`config.mk`:
```
export PLATFORM = asap7
export DESIGN_NAME = vram_arbiter_flat
export DESIGN_NICKNAME = d
export VERILOG_FILES = /design/src/rtl/vram_arb_pkg.sv /design/src/rtl/vram_arbiter_if.sv /design/src/rtl/vram_rd_tracker.sv /design/src/rtl/vram_arbiter.sv /design/src/flat_wrapper.sv
export SDC_FILE = /design/constraint.sdc
export NUM_CORES = 1
export LEC_CHECK = 0
export BUFFER_PORTS_ARGS = -buffer_cell BUFx4_ASAP7_75t_R
export CAP_MARGIN = 25
export CELL_PAD_IN_SITES_DETAIL_PLACEMENT = 0
export CELL_PAD_IN_SITES_GLOBAL_PLACEMENT = 1
export CORE_MARGIN = 1.5
export CORE_UTILIZATION = 36
export CORNER = TC
export CTS_BUF_LIST = BUFx16f_ASAP7_75t_R
export DETAILED_ROUTE_END_ITERATION = 16
export PLACE_DENSITY_LB_ADDON = 0.1
export SKIP_LAST_GASP = 1
export SLEW_MARGIN = 20
export SYNTH_ARGS = -nofsm -noshare
export SYNTH_HDL_FRONTEND = slang
export SYNTH_SLANG_ARGS = --single-unit
```
`constraint.sdc`:
```
# times in ps, capacitances in fF
create_clock -name clk_core -period 210 [get_ports clk_core]
set_input_delay 0 -clock clk_core [delete_from_list [all_inputs] [get_ports clk_core]]
set_output_delay 0 -clock clk_core [all_outputs]
set_load 5 [all_outputs]
```
`src/rtl/vram_arb_pkg.sv`:
```
// Shared types and constants for the VRAM arbiter slice.
package vram_arb_pkg;

  // Arbiter states: normal read-priority operation, or a reserved write slot.
  typedef enum logic [0:0] {
    S_NORM    = 1'b0,
    S_WR_RESV = 1'b1
  } arb_state_t;

  // Width of the optional statistics counters.
  localparam int unsigned STAT_W = 16;

  // Default geometry and timing.
  localparam int unsigned DEF_AWIDTH       = 19;
  localparam int unsigned DEF_PWIDTH       = 8;
  localparam int unsigned DEF_MEM_LATENCY  = 2;
  localparam int unsigned DEF_STARVE_LIMIT = 8;

  // Saturating increment for the statistics counters.
  function automatic logic [STAT_W-1:0] sat_inc(input logic [STAT_W-1:0] v);
    return (v == '1) ? v : v + 1'b1;
  endfunction

endpackage

```
`src/rtl/vram_arbiter_if.sv`:
```
// VGA read, pixel write and memory command signals of the VRAM arbiter.
// slave: arbiter side; master: the surrounding VGA/drawing/memory side.
interface vram_arbiter_if
  import vram_arb_pkg::*;
#(
  parameter int unsigned AWIDTH = DEF_AWIDTH,
  parameter int unsigned PWIDTH = DEF_PWIDTH
);

  logic              vga_rd;
  logic [AWIDTH-1:0] vga_addr;
  logic              vga_busy;
  logic [PWIDTH-1:0] vga_data;
  logic              vga_vld;

  logic              wr_req;
  logic [AWIDTH-1:0] wr_addr;
  logic [PWIDTH-1:0] wr_data;
  logic              wr_ack;

  logic              mem_rd;
  logic              mem_we;
  logic [AWIDTH-1:0] mem_addr;
  logic [PWIDTH-1:0] mem_wdata;
  logic [PWIDTH-1:0] mem_rdata;

  logic              rd_err;

  modport slave (
    input  vga_rd, vga_addr, wr_req, wr_addr, wr_data, mem_rdata,
    output vga_busy, vga_data, vga_vld, wr_ack,
           mem_rd, mem_we, mem_addr, mem_wdata, rd_err
  );

  modport master (
    output vga_rd, vga_addr, wr_req, wr_addr, wr_data, mem_rdata,
    input  vga_busy, vga_data, vga_vld, wr_ack,
           mem_rd, mem_we, mem_addr, mem_wdata, rd_err
  );

endinterface

```
`src/rtl/vram_rd_tracker.sv`:
```
// Read return path: follows each accepted read through the memory latency
// and captures the returned pixel into a register.
module vram_rd_tracker
  import vram_arb_pkg::*;
#(
  parameter int unsigned PWIDTH      = DEF_PWIDTH,
  parameter int unsigned MEM_LATENCY = DEF_MEM_LATENCY
) (
  input  logic              clk_core,
  input  logic              rst_core,
  input  logic              rd_issue,
  input  logic [PWIDTH-1:0] mem_rdata,
  output logic [PWIDTH-1:0] rd_data,
  output logic              rd_vld
);

  // Bit 0 lines up with the registered mem_rd; the top bit marks the cycle
  // in which mem_rdata holds that read's data.
  logic [MEM_LATENCY:0] vld_sr;

  // Valid shift register; reset drops every read in flight.
  always_ff @(posedge clk_core or posedge rst_core) begin
    if (rst_core) vld_sr <= '0;
    else          vld_sr <= {vld_sr[MEM_LATENCY-1:0], rd_issue};
  end

  // Capture returning data and present it with its valid strobe.
  always_ff @(posedge clk_core or posedge rst_core) begin
    if (rst_core) begin
      rd_vld  <= 1'b0;
      rd_data <= '0;
    end else begin
      rd_vld <= vld_sr[MEM_LATENCY];
      if (vld_sr[MEM_LATENCY]) rd_data <= mem_rdata;
    end
  end

endmodule

```
`src/rtl/vram_arbiter.sv`:
```
// Single-port VRAM arbiter: VGA reads have priority, pixel writes are
// protected from starvation by reserving a slot (vga_busy) after
// STARVE_LIMIT consecutive blocked cycles.
// Optional statistics ports are enabled by defining VRAM_ARB_STAT_EN.
module vram_arbiter
  import vram_arb_pkg::*;
#(
  parameter int unsigned AWIDTH       = DEF_AWIDTH,
  parameter int unsigned PWIDTH       = DEF_PWIDTH,
  parameter int unsigned MEM_LATENCY  = DEF_MEM_LATENCY,
  parameter int unsigned STARVE_LIMIT = DEF_STARVE_LIMIT
) (
  input  logic clk_core,
  input  logic rst_core,
  vram_arbiter_if.slave bus
`ifdef VRAM_ARB_STAT_EN
  ,
  output logic [STAT_W-1:0] stat_stall,
  output logic [STAT_W-1:0] stat_resv
`endif
);

  localparam int unsigned CW = $clog2(STARVE_LIMIT + 1);

  arb_state_t        state_q;
  arb_state_t        state_next;
  logic [CW-1:0]     starve_cnt;
  logic              starve_hit;
  logic              rd_accept;
  logic              wr_grant;
  logic              busy_q;
  logic              rd_err_q;
  logic              mem_rd_q;
  logic              mem_we_q;
  logic [AWIDTH-1:0] mem_addr_q;
  logic [PWIDTH-1:0] mem_wdata_q;
  logic [PWIDTH-1:0] rd_data;
  logic              rd_vld;

  // A write blocked by a read for the last allowed time.
  assign starve_hit = bus.vga_rd && bus.wr_req &&
                      (starve_cnt == CW'(STARVE_LIMIT - 1));

  // State register.
  always_ff @(posedge clk_core or posedge rst_core) begin
    if (rst_core) state_q <= S_NORM;
    else          state_q <= state_next;
  end

  // Next-state: enter the reserved slot on starvation, leave on the write.
  always_comb begin
    state_next = state_q;
    case (state_q)
      S_NORM:    if (starve_hit) state_next = S_WR_RESV;
      S_WR_RESV: if (bus.wr_req) state_next = S_NORM;
      default:   state_next = S_NORM;
    endcase
  end

  // Grant decode; nothing is granted while reset is asserted so a pending
  // write is never acked during reset.
  always_comb begin
    rd_accept = 1'b0;
    wr_grant  = 1'b0;
    if (!rst_core) begin
      case (state_q)
        S_NORM: begin
          rd_accept = bus.vga_rd;
          wr_grant  = !bus.vga_rd && bus.wr_req;
        end
        S_WR_RESV: wr_grant = bus.wr_req;
        default: ;
      endcase
    end
  end

  // Registered memory command; address and data hold when idle.
  always_ff @(posedge clk_core or posedge rst_core) begin
    if (rst_core) begin
      mem_rd_q    <= 1'b0;
      mem_we_q    <= 1'b0;
      mem_addr_q  <= '0;
      mem_wdata_q <= '0;
    end else begin
      mem_rd_q <= rd_accept;
      mem_we_q <= wr_grant;
      if (rd_accept) begin
        mem_addr_q <= bus.vga_addr;
      end else if (wr_grant) begin
        mem_addr_q  <= bus.wr_addr;
        mem_wdata_q <= bus.wr_data;
      end
    end
  end

  // Starve counter: counts blocked cycles, holds when the write is
  // withdrawn, clears only when a write is granted.
  always_ff @(posedge clk_core or posedge rst_core) begin
    if (rst_core) begin
      starve_cnt <= '0;
    end else if (wr_grant) begin
      starve_cnt <= '0;
    end else if (state_q == S_NORM && bus.vga_rd && bus.wr_req && !starve_hit) begin
      starve_cnt <= starve_cnt + 1'b1;
    end
  end

  // Busy flag toward VGA and sticky protocol-error flag.
  always_ff @(posedge clk_core or posedge rst_core) begin
    if (rst_core) begin
      busy_q   <= 1'b0;
      rd_err_q <= 1'b0;
    end else begin
      busy_q <= (state_next == S_WR_RESV);
      if (state_q == S_WR_RESV && bus.vga_rd) rd_err_q <= 1'b1;
    end
  end

  vram_rd_tracker #(
    .PWIDTH      (PWIDTH),
    .MEM_LATENCY (MEM_LATENCY)
  ) u_rd_tracker (
    .clk_core  (clk_core),
    .rst_core  (rst_core),
    .rd_issue  (rd_accept),
    .mem_rdata (bus.mem_rdata),
    .rd_data   (rd_data),
    .rd_vld    (rd_vld)
  );

  assign bus.vga_busy  = busy_q;
  assign bus.vga_data  = rd_data;
  assign bus.vga_vld   = rd_vld;
  assign bus.wr_ack    = wr_grant;
  assign bus.mem_rd    = mem_rd_q;
  assign bus.mem_we    = mem_we_q;
  assign bus.mem_addr  = mem_addr_q;
  assign bus.mem_wdata = mem_wdata_q;
  assign bus.rd_err    = rd_err_q;

`ifdef VRAM_ARB_STAT_EN
  // Saturating counts of stalled write cycles and reserved-slot entries.
  always_ff @(posedge clk_core or posedge rst_core) begin
    if (rst_core) begin
      stat_stall <= '0;
      stat_resv  <= '0;
    end else begin
      if (bus.wr_req && !wr_grant) stat_stall <= sat_inc(stat_stall);
      if (state_q == S_NORM && state_next == S_WR_RESV) stat_resv <= sat_inc(stat_resv);
    end
  end
`endif

endmodule

```
`src/flat_wrapper.sv`:
```
// flat-port wrapper written by rule: the top's interface ports become plain ports
module vram_arbiter_flat import vram_arb_pkg::*;
#(
  parameter int unsigned AWIDTH       = DEF_AWIDTH,
  parameter int unsigned PWIDTH       = DEF_PWIDTH,
  parameter int unsigned MEM_LATENCY  = DEF_MEM_LATENCY,
  parameter int unsigned STARVE_LIMIT = DEF_STARVE_LIMIT
)
  (clk_core, rst_core, bus_vga_rd, bus_vga_addr, bus_wr_req, bus_wr_addr, bus_wr_data, bus_mem_rdata, bus_vga_busy, bus_vga_data, bus_vga_vld, bus_wr_ack, bus_mem_rd, bus_mem_we, bus_mem_addr, bus_mem_wdata, bus_rd_err);
  vram_arbiter_if #(.AWIDTH(AWIDTH), .PWIDTH(PWIDTH)) bus_i ();
  input  logic clk_core;
  input  logic rst_core;
  input wire logic [$bits(bus_i.vga_rd)-1:0] bus_vga_rd;
  input wire logic [$bits(bus_i.vga_addr)-1:0] bus_vga_addr;
  input wire logic [$bits(bus_i.wr_req)-1:0] bus_wr_req;
  input wire logic [$bits(bus_i.wr_addr)-1:0] bus_wr_addr;
  input wire logic [$bits(bus_i.wr_data)-1:0] bus_wr_data;
  input wire logic [$bits(bus_i.mem_rdata)-1:0] bus_mem_rdata;
  output wire logic [$bits(bus_i.vga_busy)-1:0] bus_vga_busy;
  output wire logic [$bits(bus_i.vga_data)-1:0] bus_vga_data;
  output wire logic [$bits(bus_i.vga_vld)-1:0] bus_vga_vld;
  output wire logic [$bits(bus_i.wr_ack)-1:0] bus_wr_ack;
  output wire logic [$bits(bus_i.mem_rd)-1:0] bus_mem_rd;
  output wire logic [$bits(bus_i.mem_we)-1:0] bus_mem_we;
  output wire logic [$bits(bus_i.mem_addr)-1:0] bus_mem_addr;
  output wire logic [$bits(bus_i.mem_wdata)-1:0] bus_mem_wdata;
  output wire logic [$bits(bus_i.rd_err)-1:0] bus_rd_err;
  assign bus_i.vga_rd = bus_vga_rd;
  assign bus_i.vga_addr = bus_vga_addr;
  assign bus_i.wr_req = bus_wr_req;
  assign bus_i.wr_addr = bus_wr_addr;
  assign bus_i.wr_data = bus_wr_data;
  assign bus_i.mem_rdata = bus_mem_rdata;
  assign bus_vga_busy = bus_i.vga_busy;
  assign bus_vga_data = bus_i.vga_data;
  assign bus_vga_vld = bus_i.vga_vld;
  assign bus_wr_ack = bus_i.wr_ack;
  assign bus_mem_rd = bus_i.mem_rd;
  assign bus_mem_we = bus_i.mem_we;
  assign bus_mem_addr = bus_i.mem_addr;
  assign bus_mem_wdata = bus_i.mem_wdata;
  assign bus_rd_err = bus_i.rd_err;
  vram_arbiter #(.AWIDTH(AWIDTH), .PWIDTH(PWIDTH), .MEM_LATENCY(MEM_LATENCY), .STARVE_LIMIT(STARVE_LIMIT)) u_core (.clk_core(clk_core), .rst_core(rst_core), .bus(bus_i));
endmodule
```
# After elaboration in Yosys (flattened, before gate mapping)
# Index checks and enable logic that the tools add are counted.
word_totals:
  input_bits: 58
  register_bits: 47
  wordCells: 37
  output_inout_bits: 41
classes:
  muxes: 11
  n_eq_ne: 1
  reduce_logical: 12
  bitwise_logic: 2
  addsub: 1
ops:
  columns: ["operator", "n"]
  rows:
  - ["2-to-1 mux 19 bit", 2]
  - ["2-to-1 mux 4 bit", 2]
  - ["logical AND 1 bit", 7]
  - ["2-to-1 mux 1 bit", 5]
  - ["adder 4 x 1 -> 4 bit (second input constant)", 1]
  - ["== test 4 x 3 -> 1 bit (second input constant)", 1]
  - ["one-hot mux 1 bit (2 select lines)", 2]
  - ["nonzero test 2 bit", 2]
  - ["logical NOT 1 bit", 2]
  - ["NOT 1 bit", 2]
  - ["AND reduction 2 bit", 1]

# Longest topological paths before layout
# Gate-level depths: netlist of the first run.
logic_depth:
  word_depth: 6
  depth_mapped: 5

# Modules after synthesis
# Synthesis of the first run repeated with hierarchy kept, for this count alone.
unflattened:
  hier_cells: 178
  area_unflattened_um2: 29.627
modules_own_cells:
  columns: ["mod", "area_per_inst_um2", "seq_area_each_um2", "instances", "cells_each"]
  rows:
  - ["vram_arbiter", 22.599, 13.268, 1, 134]
  - ["vram_rd_tracker", 7.028, 4.549, 1, 44]

# Least setup slack after synthesis of the first run
# OpenSTA, ideal clock, no wires.
synth_path:
  kind: "register to register"
  startpoint: "reg u_core.state_q"
  endpoint: "reg u_core.mem_wdata_q[0], in the netlist u_core.bus.mem_wdata[0]"
  path_slack_ps: -6.3
  n_path_buf: 0
  stages_incl_launch_ff: 5
  synth_period_minus_slack_ps: 216.3
  t_required_ps: 191.0
  t_arrival_ps: 197.4
  path_cell_list: "DFFASRHQNx1 > AND2x4 > OR3x2 > INVx4 > OA21x2"
synth_between:
  elab_chain_len: 4
  elab_cells_between_ends: 7
  classes_between: "4 x mux; 2 x bitwise; 1 x reduce/logical"
synth_rtl:
  columns: ["element", "line_no", "rtl"]
  rows:
  - ["start: declaration", "vram_arbiter.sv:25", "arb_state_t state_q;"]
  - ["start signal: assignment", "vram_arbiter.sv:47", "else state_q <= state_next;"]
  - ["NOT 1 bit", "vram_arbiter.sv:66", "case (state_q)"]
  - ["one-hot mux 1 bit (2 select lines) (*)", "vram_arbiter.sv:66", null]
  - ["2-to-1 mux 1 bit (*)", "vram_arbiter.sv:65", "if (!rst_core) begin"]
  - ["via bus_wr_ack", "flat_wrapper.sv:22", "output wire logic [$bits(bus_i.wr_ack)-1:0] bus_wr_ack;"]
  - ["AND reduction 2 bit (no line) (*)", null, null]
  - ["end signal: assignment", "vram_arbiter.sv:91", "mem_wdata_q <= bus.wr_data;"]
  - ["end: declaration", "vram_arbiter.sv:36", "logic [PWIDTH-1:0] mem_wdata_q;"]
# Mark *: on every way through the listed nets, which the timed path passes. The rest lies on a longest branch.
# A chain may end at the register's enable or synchronous reset.

# Worst setup path after layout of the first run
layout_path:
  startpoint: "reg u_core.state_q"
  endpoint: "reg u_core.mem_addr_q[16], in the netlist u_core.bus.mem_addr[16]"
layout_between:
  elab_chain_len: 4
  elab_cells_between_ends: 7
  classes_between: "5 x mux; 1 x bitwise; 1 x reduce/logical"
layout_rtl:
  columns: ["element", "line_no", "rtl"]
  rows:
  - ["NOT 1 bit", "vram_arbiter.sv:66", null]
  - ["one-hot mux 1 bit (2 select lines)", "vram_arbiter.sv:66", null]
  - ["2-to-1 mux 1 bit", "vram_arbiter.sv:65", null]
  - ["nonzero test 2 bit (no line)", null, null]
  - ["end signal: assignment", "vram_arbiter.sv:88", "mem_addr_q <= bus.vga_addr;"]
  - ["end signal: assignment", "vram_arbiter.sv:90", "mem_addr_q <= bus.wr_addr;"]
  - ["end: declaration", "vram_arbiter.sv:35", "logic [AWIDTH-1:0] mem_addr_q;"]
# Parallel ways exist; a longest one is shown, timed or not.

==> results of run 1 <==
==> routing by layer <==
metal | up-vias | GRT usage, % | share of wire, %
M7 | - | 0 | 0
M6 | 0 | 0 | 0
M5 | 0 | 2.73 | 5.9
M4 | 61 | 2.78 | 8.7
M3 | 154 | 13.1 | 48
M2 | 1540 | 14.3 | 38
M1 | 1086 | - | -
==> worst paths after layout <==
check	to	cells after the start	start
worst min-delay path	u_core.u_rd_tracker.rd_data[0]	3	bus_mem_rdata[0]
min in group asynchronous	u_core.starve_cnt[2]	4	rst_core
worst max register to register	u_core.bus.mem_addr[16]	5	u_core.state_q
max in group asynchronous	u_core.u_rd_tracker.rd_data[4]	5	rst_core
worst min register to register	u_core.u_rd_tracker.vld_sr[2]	1	u_core.u_rd_tracker.vld_sr[1]
worst max-delay path	u_core.bus.mem_addr[16]	5	u_core.state_q
==> timing repair <==
action | CTS | global route
endpoints found under the hold margin | 14 | 0
endpoints found under the setup margin | 11 | 28
resized for setup | 6 | 9
hold buffers | 12 | 0
setup buffers | 5 | 0
pin swaps | 2 | 11
gates cloned | 0 | 1
==> sequential cells by signal, summed over array words and instances (netlist names) <==
signal                       cells
u_core.bus.mem_addr             19
u_core.bus.mem_wdata             8
u_core.bus.mem_we                1
u_core.bus.rd_err                1
u_core.starve_cnt                4
u_core.state_q                   1
u_core.u_rd_tracker.rd_data      8
u_core.u_rd_tracker.rd_vld       1
u_core.u_rd_tracker.vld_sr       3
==> power by group <==
part           leakage (nW)  total, W  internal (W)  switching, W
registers              8.14  0.000286      0.000269     0.0000176
clock network          2.84  0.000277      0.000171      0.000106
logic                  29.9  0.000325      0.000163      0.000162
==> worst max-delay path: cells and delay by family (launching register included) <==
family / cells / cell delay, ps
simple gates: 2 / 64
flops: 1 / 65
compound gates: 1 / 37
buf+inv: 2 / 39
==> metrics by stage <==
stage	hold slack [ps]	setup slack, ps
global placement	21.2	1.48
detailed placement	21.6	-1.74
global route	1.95	-6.75
floorplan	7.14	-2.75
CTS	3.28	-1.15
finish	4.08	-2.67
==> placed cells by master, fill, tap and decap left out, drive strengths merged <==
| master | count |
|---|---|
| NOR2 | 1 |
| OR2 | 1 |
| OR4 | 15 |
| AO32 | 1 |
| AND2 | 9 |
| AOI211 | 1 |
| OA31 | 11 |
| OR3 | 20 |
| OAI21 | 1 |
| AO31 | 1 |
| INV | 50 |
| AND3 | 14 |
| AO21 | 18 |
| OA211 | 10 |
| NAND3 | 1 |
| NAND2 | 3 |
| OR5 | 1 |
| OA21 | 19 |
| BUF | 135 |
| DFFASRHQN | 46 |
| TIEHI | 46 |
==> kinds of logic after synthesis <==
group	Yosys count
other	1
flip-flops	46
AO/OA/AOI/OAI	62
AND/OR/NAND/NOR	65
buffers and inverters	63
==> area by class of cell <==
| class | count | area, um2 | share of cell area [%] |
|---|---|---|---|
| Timing Repair Buffer | 130 | 13.5 | 25.3 |
| Tie cell | 46 | 2.01 | 3.78 |
| Clock buffer | 5 | 1.60 | 3.01 |
| Multi-Input combinational cell | 127 | 14.1 | 26.6 |
| Clock inverter | 3 | 0.248 | 0.466 |
| Inverter | 47 | 2.19 | 4.11 |
| Tap cell | 72 | 2.10 | 3.95 |
| Sequential cell | 46 | 17.4 | 32.8 |
==> results.md, run 1 <==
* Unrepaired setup endpoints after global routing: true
* Status: finished, violations left
* Slowest-stage cell, CP: DFFASRHQNx1
* Synthesized-area fraction occupied by adder cells at 0%
* Placed insts at 450
* Clock buffer depth at 2
* Worst reg2reg setup slack at -3 ps
* Post-synthesis simple-gate area fraction at 17.6%
* Tot Pwr at 0.000888 W
* CP startpoint kind: flip-flop
* Number of fill cells at 536
* Vias at 2841
* Synth Cell Area at 35.3 um2
* Vias/cell at 5.97
* Tmin final at 213 ps
* Num rows at 36
* Routability cong. at 0.512
* Arr. time, crit path at 247 ps
* Core area at 96.1 um2
* Inserted Clock Buffers at 5
* Power Density at 16700 nW/um2
* 1st-iter DRT viols at 22
* Critical setup path kind: reg2reg
* Post-layout instance area at 53.2 um2
* Area grow syn2layout at 50.8%
* Gate Count Post-Synth at 237
* GRT Resource Usage Total at 6.69%
* Total grt overflow at 0
* First-pass DRT Iterations at 2
* Setup slack after layout at -2.67 ps
* Largest family of logic cells by synthesized area: compound AO/OA/AOI/OAI gates
* Tcrit/Tclk final at 101%
* Crit. End Element: flip-flop
* Crit-path cells: AND2x4 > BUFx12f > BUFx3 > OR4x1 > OA211x2
* # nets final at 461
* CP required at 245 ps
* HPWL after detailed placement at 666 um
* Leak at 40.9 nW
* Final clock skew at 2.53 ps
* Max cap viols at 0
* Slew headroom at 75.5%
* Clock root cell: BUFx16f
* XOR/XNOR share of the synthesized area at 0%
* Ys Warns at 1
* Initial core utilization at 36.7%
* Skew-Pair Late Insertion Delay at 41 ps
* Post-Route Utilization at 55.4%
* Seq/Total Area, Yosys at 49.4%
* Top FF cell, synth: DFFASRHQNx1
* First-pass GRT wire length at 1.43 mm
* Post-route ant nets at 0
* Hold Crit Class: in2reg
* Total negative slack at -10.4 ps
* Top-count cell post-synth: DFFASRHQNx1
* Vias in the first global route at 2781
* CTS tree: built
* Chip width at 12.9 um
* I/O pin count at 99
* Distinct cells, synth at 31
* Peak VDD IR at 0.00502 V
* Compound-Gate Fraction of Synth Area at 21.9%
* Slew Limit Fails at 0
* Slew @ Worst Pin at 78.4 ps
* Proportion of layout cells with a drive suffix above 1 at 50.0%
* Leading area contributor after synthesis: DFFASRHQNx1
* Die Y at 12.9 um
* Failing checks: setup timing
* Total wire length at 909 um
* Finished Layout Cells at 476
* CTS clk-pin slew, worst paths at 12 ps
* DP Area at 49.1 um2
* Clock sinks at 46
* Mapped Avg Cell Area at 0.149 um2
* Asr flop ratio synth at 100%
* DRT M2 WL at 342 um
* Endpoints failing setup at 9
* Largest cells by area after synthesis: DFFASRHQNx1, OA31x2, OA21x2, INVx1, OR3x1
* CP peak stage delay at 65 ps
* M4 WL at 79 um
* IO buf count at 98
* Synth top area share at 49.4%
* Detailed-route DRC error count at 0
* Worst-path fanout max at 11
* Largest net degree at the start of global routing at 47
* Ant diodes at 0
* Seq cells post-synth at 46
* Max Clock Freq at 4700 MHz
* Die area at 166 um2
* WL per Instance at 1.91 um
* Final Hold Vio Count at 0
* H-tree levels at 2
* M3 Wirelength at 433 um
* Post-synth top cells: DFFASRHQNx1, INVx1, OA21x2, OR3x1, AO21x1
(Power assumes the default switching activity.)
==> run 2: changes to the inputs <==
Settings changed: GPL_TIMING_DRIVEN set to 0, SKIP_LAST_GASP 1 to unset.
==> run 2 against run 1 <==
The run still ends with setup timing unresolved. Maximum frequency fell by 0.21%. Final area up 1.5%. Clock power about the same. Critical endpoint is now u_core.bus.mem_addr[15]. Highest routed layer unchanged.
==> results.md, run 2 (same netlist as run 1, synthesis figures left out) <==
* Die Y at 12.9 um
* Initial core utilization at 36.7%
* Power Density at 16600 nW/um2
* Setup slack after layout at -3.12 ps
* Unrepaired setup endpoints after global routing: true
* CP startpoint kind: flip-flop
* CP required at 232 ps
* Skew-Pair Late Insertion Delay at 40 ps
* CTS tree: built
* Detailed-route DRC error count at 0
* Post-Route Utilization at 56.2%
* Arr. time, crit path at 235 ps
* Critical setup path kind: reg2reg
* Reg2reg start: u_core.state_q
* Hold depth at 3
* Vias/cell at 6.06
* Crit. End Element: flip-flop
* Total grt overflow at 0
* Most common cell after layout, fill and taps aside: BUFx4
* Clock sinks at 46
* CP Depth at 6
* Largest net degree at the start of global routing at 56
* Peak VDD IR at 0.00575 V
* Worst path buffer plus inverter count at 3
* Number of fill cells at 552
* Ant diodes at 0
* Most frequent cells in the layout: BUFx4, DFFASRHQNx1, TIEHIx1
* # nets final at 468
* CP delay by family, top: flip-flops
* Slew headroom at 45.2%
* GRT Resource Usage Total at 6.78%
* Clock buffer depth at 2
* Leak at 42.1 nW
* Post-route ant nets at 0
* Inserted Clock Buffers at 5
* Vias in the first global route at 2826
* Failing checks: setup timing
* IO buf count at 98
* Max reg flops at 19
* Max Clock Freq at 4690 MHz
* CTS clk-pin slew, worst paths at 12 ps
* Worst hold endpoint: u_core.u_rd_tracker.rd_data[0]
* Final clock skew at 2.48 ps
* CP peak stage delay at 66 ps
* First-pass GRT wire length at 1.45 mm
* Tcrit/Tclk final at 101%
* First-pass DRT Iterations at 2
* Endpoints failing setup at 13
* Min-delay src: bus_mem_rdata[0]
* Area grow syn2layout at 53.0%
* Worst reg2reg setup slack at -3 ps
* Status: finished, violations left
* Clock root cell: BUFx16f
* Core area at 96.1 um2
* Hold Crit Class: in2reg
* Slowest-stage cell, CP: DFFASRHQNx1
* Routability cong. at 0.505
* HPWL after detailed placement at 679 um
* Slew @ Worst Pin at 175 ps
* Worst R2R Path Depth at 6
* Die area at 166 um2
* Worst-path fanout max at 9
* Vias at 2926
* 1st-iter DRT viols at 46
* Max cap viols at 0
* Crit-path cells: AND2x4 > BUFx12f > NAND2x2 > INVx4 > BUFx6f > OA31x2
* WL per Instance at 1.95 um
* Proportion of layout cells with a drive suffix above 1 at 50.6%
* Slew Limit Fails at 0
* FF-to-FF End: u_core.bus.mem_addr[15]
* Num rows at 36
* Total negative slack at -15.9 ps
* H-tree levels at 2
* I/O pin count at 99
* Final Hold Vio Count at 0
* Chip width at 12.9 um
* Total wire length at 943 um
* Tmin final at 213 ps
## run 2: how the worst max path moves through the flow
stage                   startpoint                 endpoint
detailed placement  u_core.state_q  u_core.bus.mem_addr[10]
global placement    u_core.state_q  u_core.bus.mem_addr[12]
global route        u_core.state_q               bus_wr_ack
CTS                 u_core.state_q  u_core.bus.mem_wdata[5]
finish              u_core.state_q  u_core.bus.mem_addr[15]
floorplan           u_core.state_q  u_core.bus.mem_wdata[0]
## run 2: power by group
part / leakage [nW] / internal, W / switching, W
Sequential: 8.14 / 0.000269 / 0.0000170
Combinational: 31.1 / 0.000167 / 0.000163
Clock: 2.84 / 0.000171 / 0.000108
## run 2: repair_timing
item / 4_1_cts / 5_1_grt
hold buffers: 10 / 0
endpoints found under the setup margin: 21 / 31
setup buffers: 8 / 5
gates resized for setup: 5 / 12
pin swaps: 3 / 9
hold endpoints to repair: 10 / 0
gates cloned: 0 / 2
## run 2: area by class of cell
class	count	area (um2)	area share, %
clock buffers	5	1.60	2.97
inverters	47	2.17	4.02
repair buffers	122	12.7	23.5
tie cells	46	2.01	3.73
plain buffers	15	1.59	2.94
clock inverters	3	0.248	0.459
flip-flops and latches	46	17.4	32.3
multi-input cells	127	14.1	26.1
well taps	72	2.10	3.89
## run 2: stage by stage
step           worst slack (ps)  total power [W]  std cells  area, um2  hold WS, ps
2_1_floorplan             -2.75         0.000493        282       37.2         7.14
3_3_place_gp              -21.9         0.000602        452       49.3         31.4
3_5_place_dp              -25.6         0.000604        452       49.3         31.4
4_1_cts                   -3.15         0.000893        477       52.9         3.33
5_1_grt                   -7.90         0.000922        483       54.0        0.726
6_report                  -3.12         0.000895        483       54.0         3.98
## run 2: tightest hold or removal path: stages
cell,delay (ps)
BUFx2,15
BUFx4,24
AO21x1,19
## run 2: per-layer routing
layer / vias up / track usage, % / wire length [um]
M1: 1101 / - / -
M6: 0 / 0 / 0
M4: 56 / 2.90 / 88
M5: 0 / 3.03 / 64
M7: - / 0 / 0
M3: 171 / 12.8 / 426
M2: 1598 / 14.8 / 364
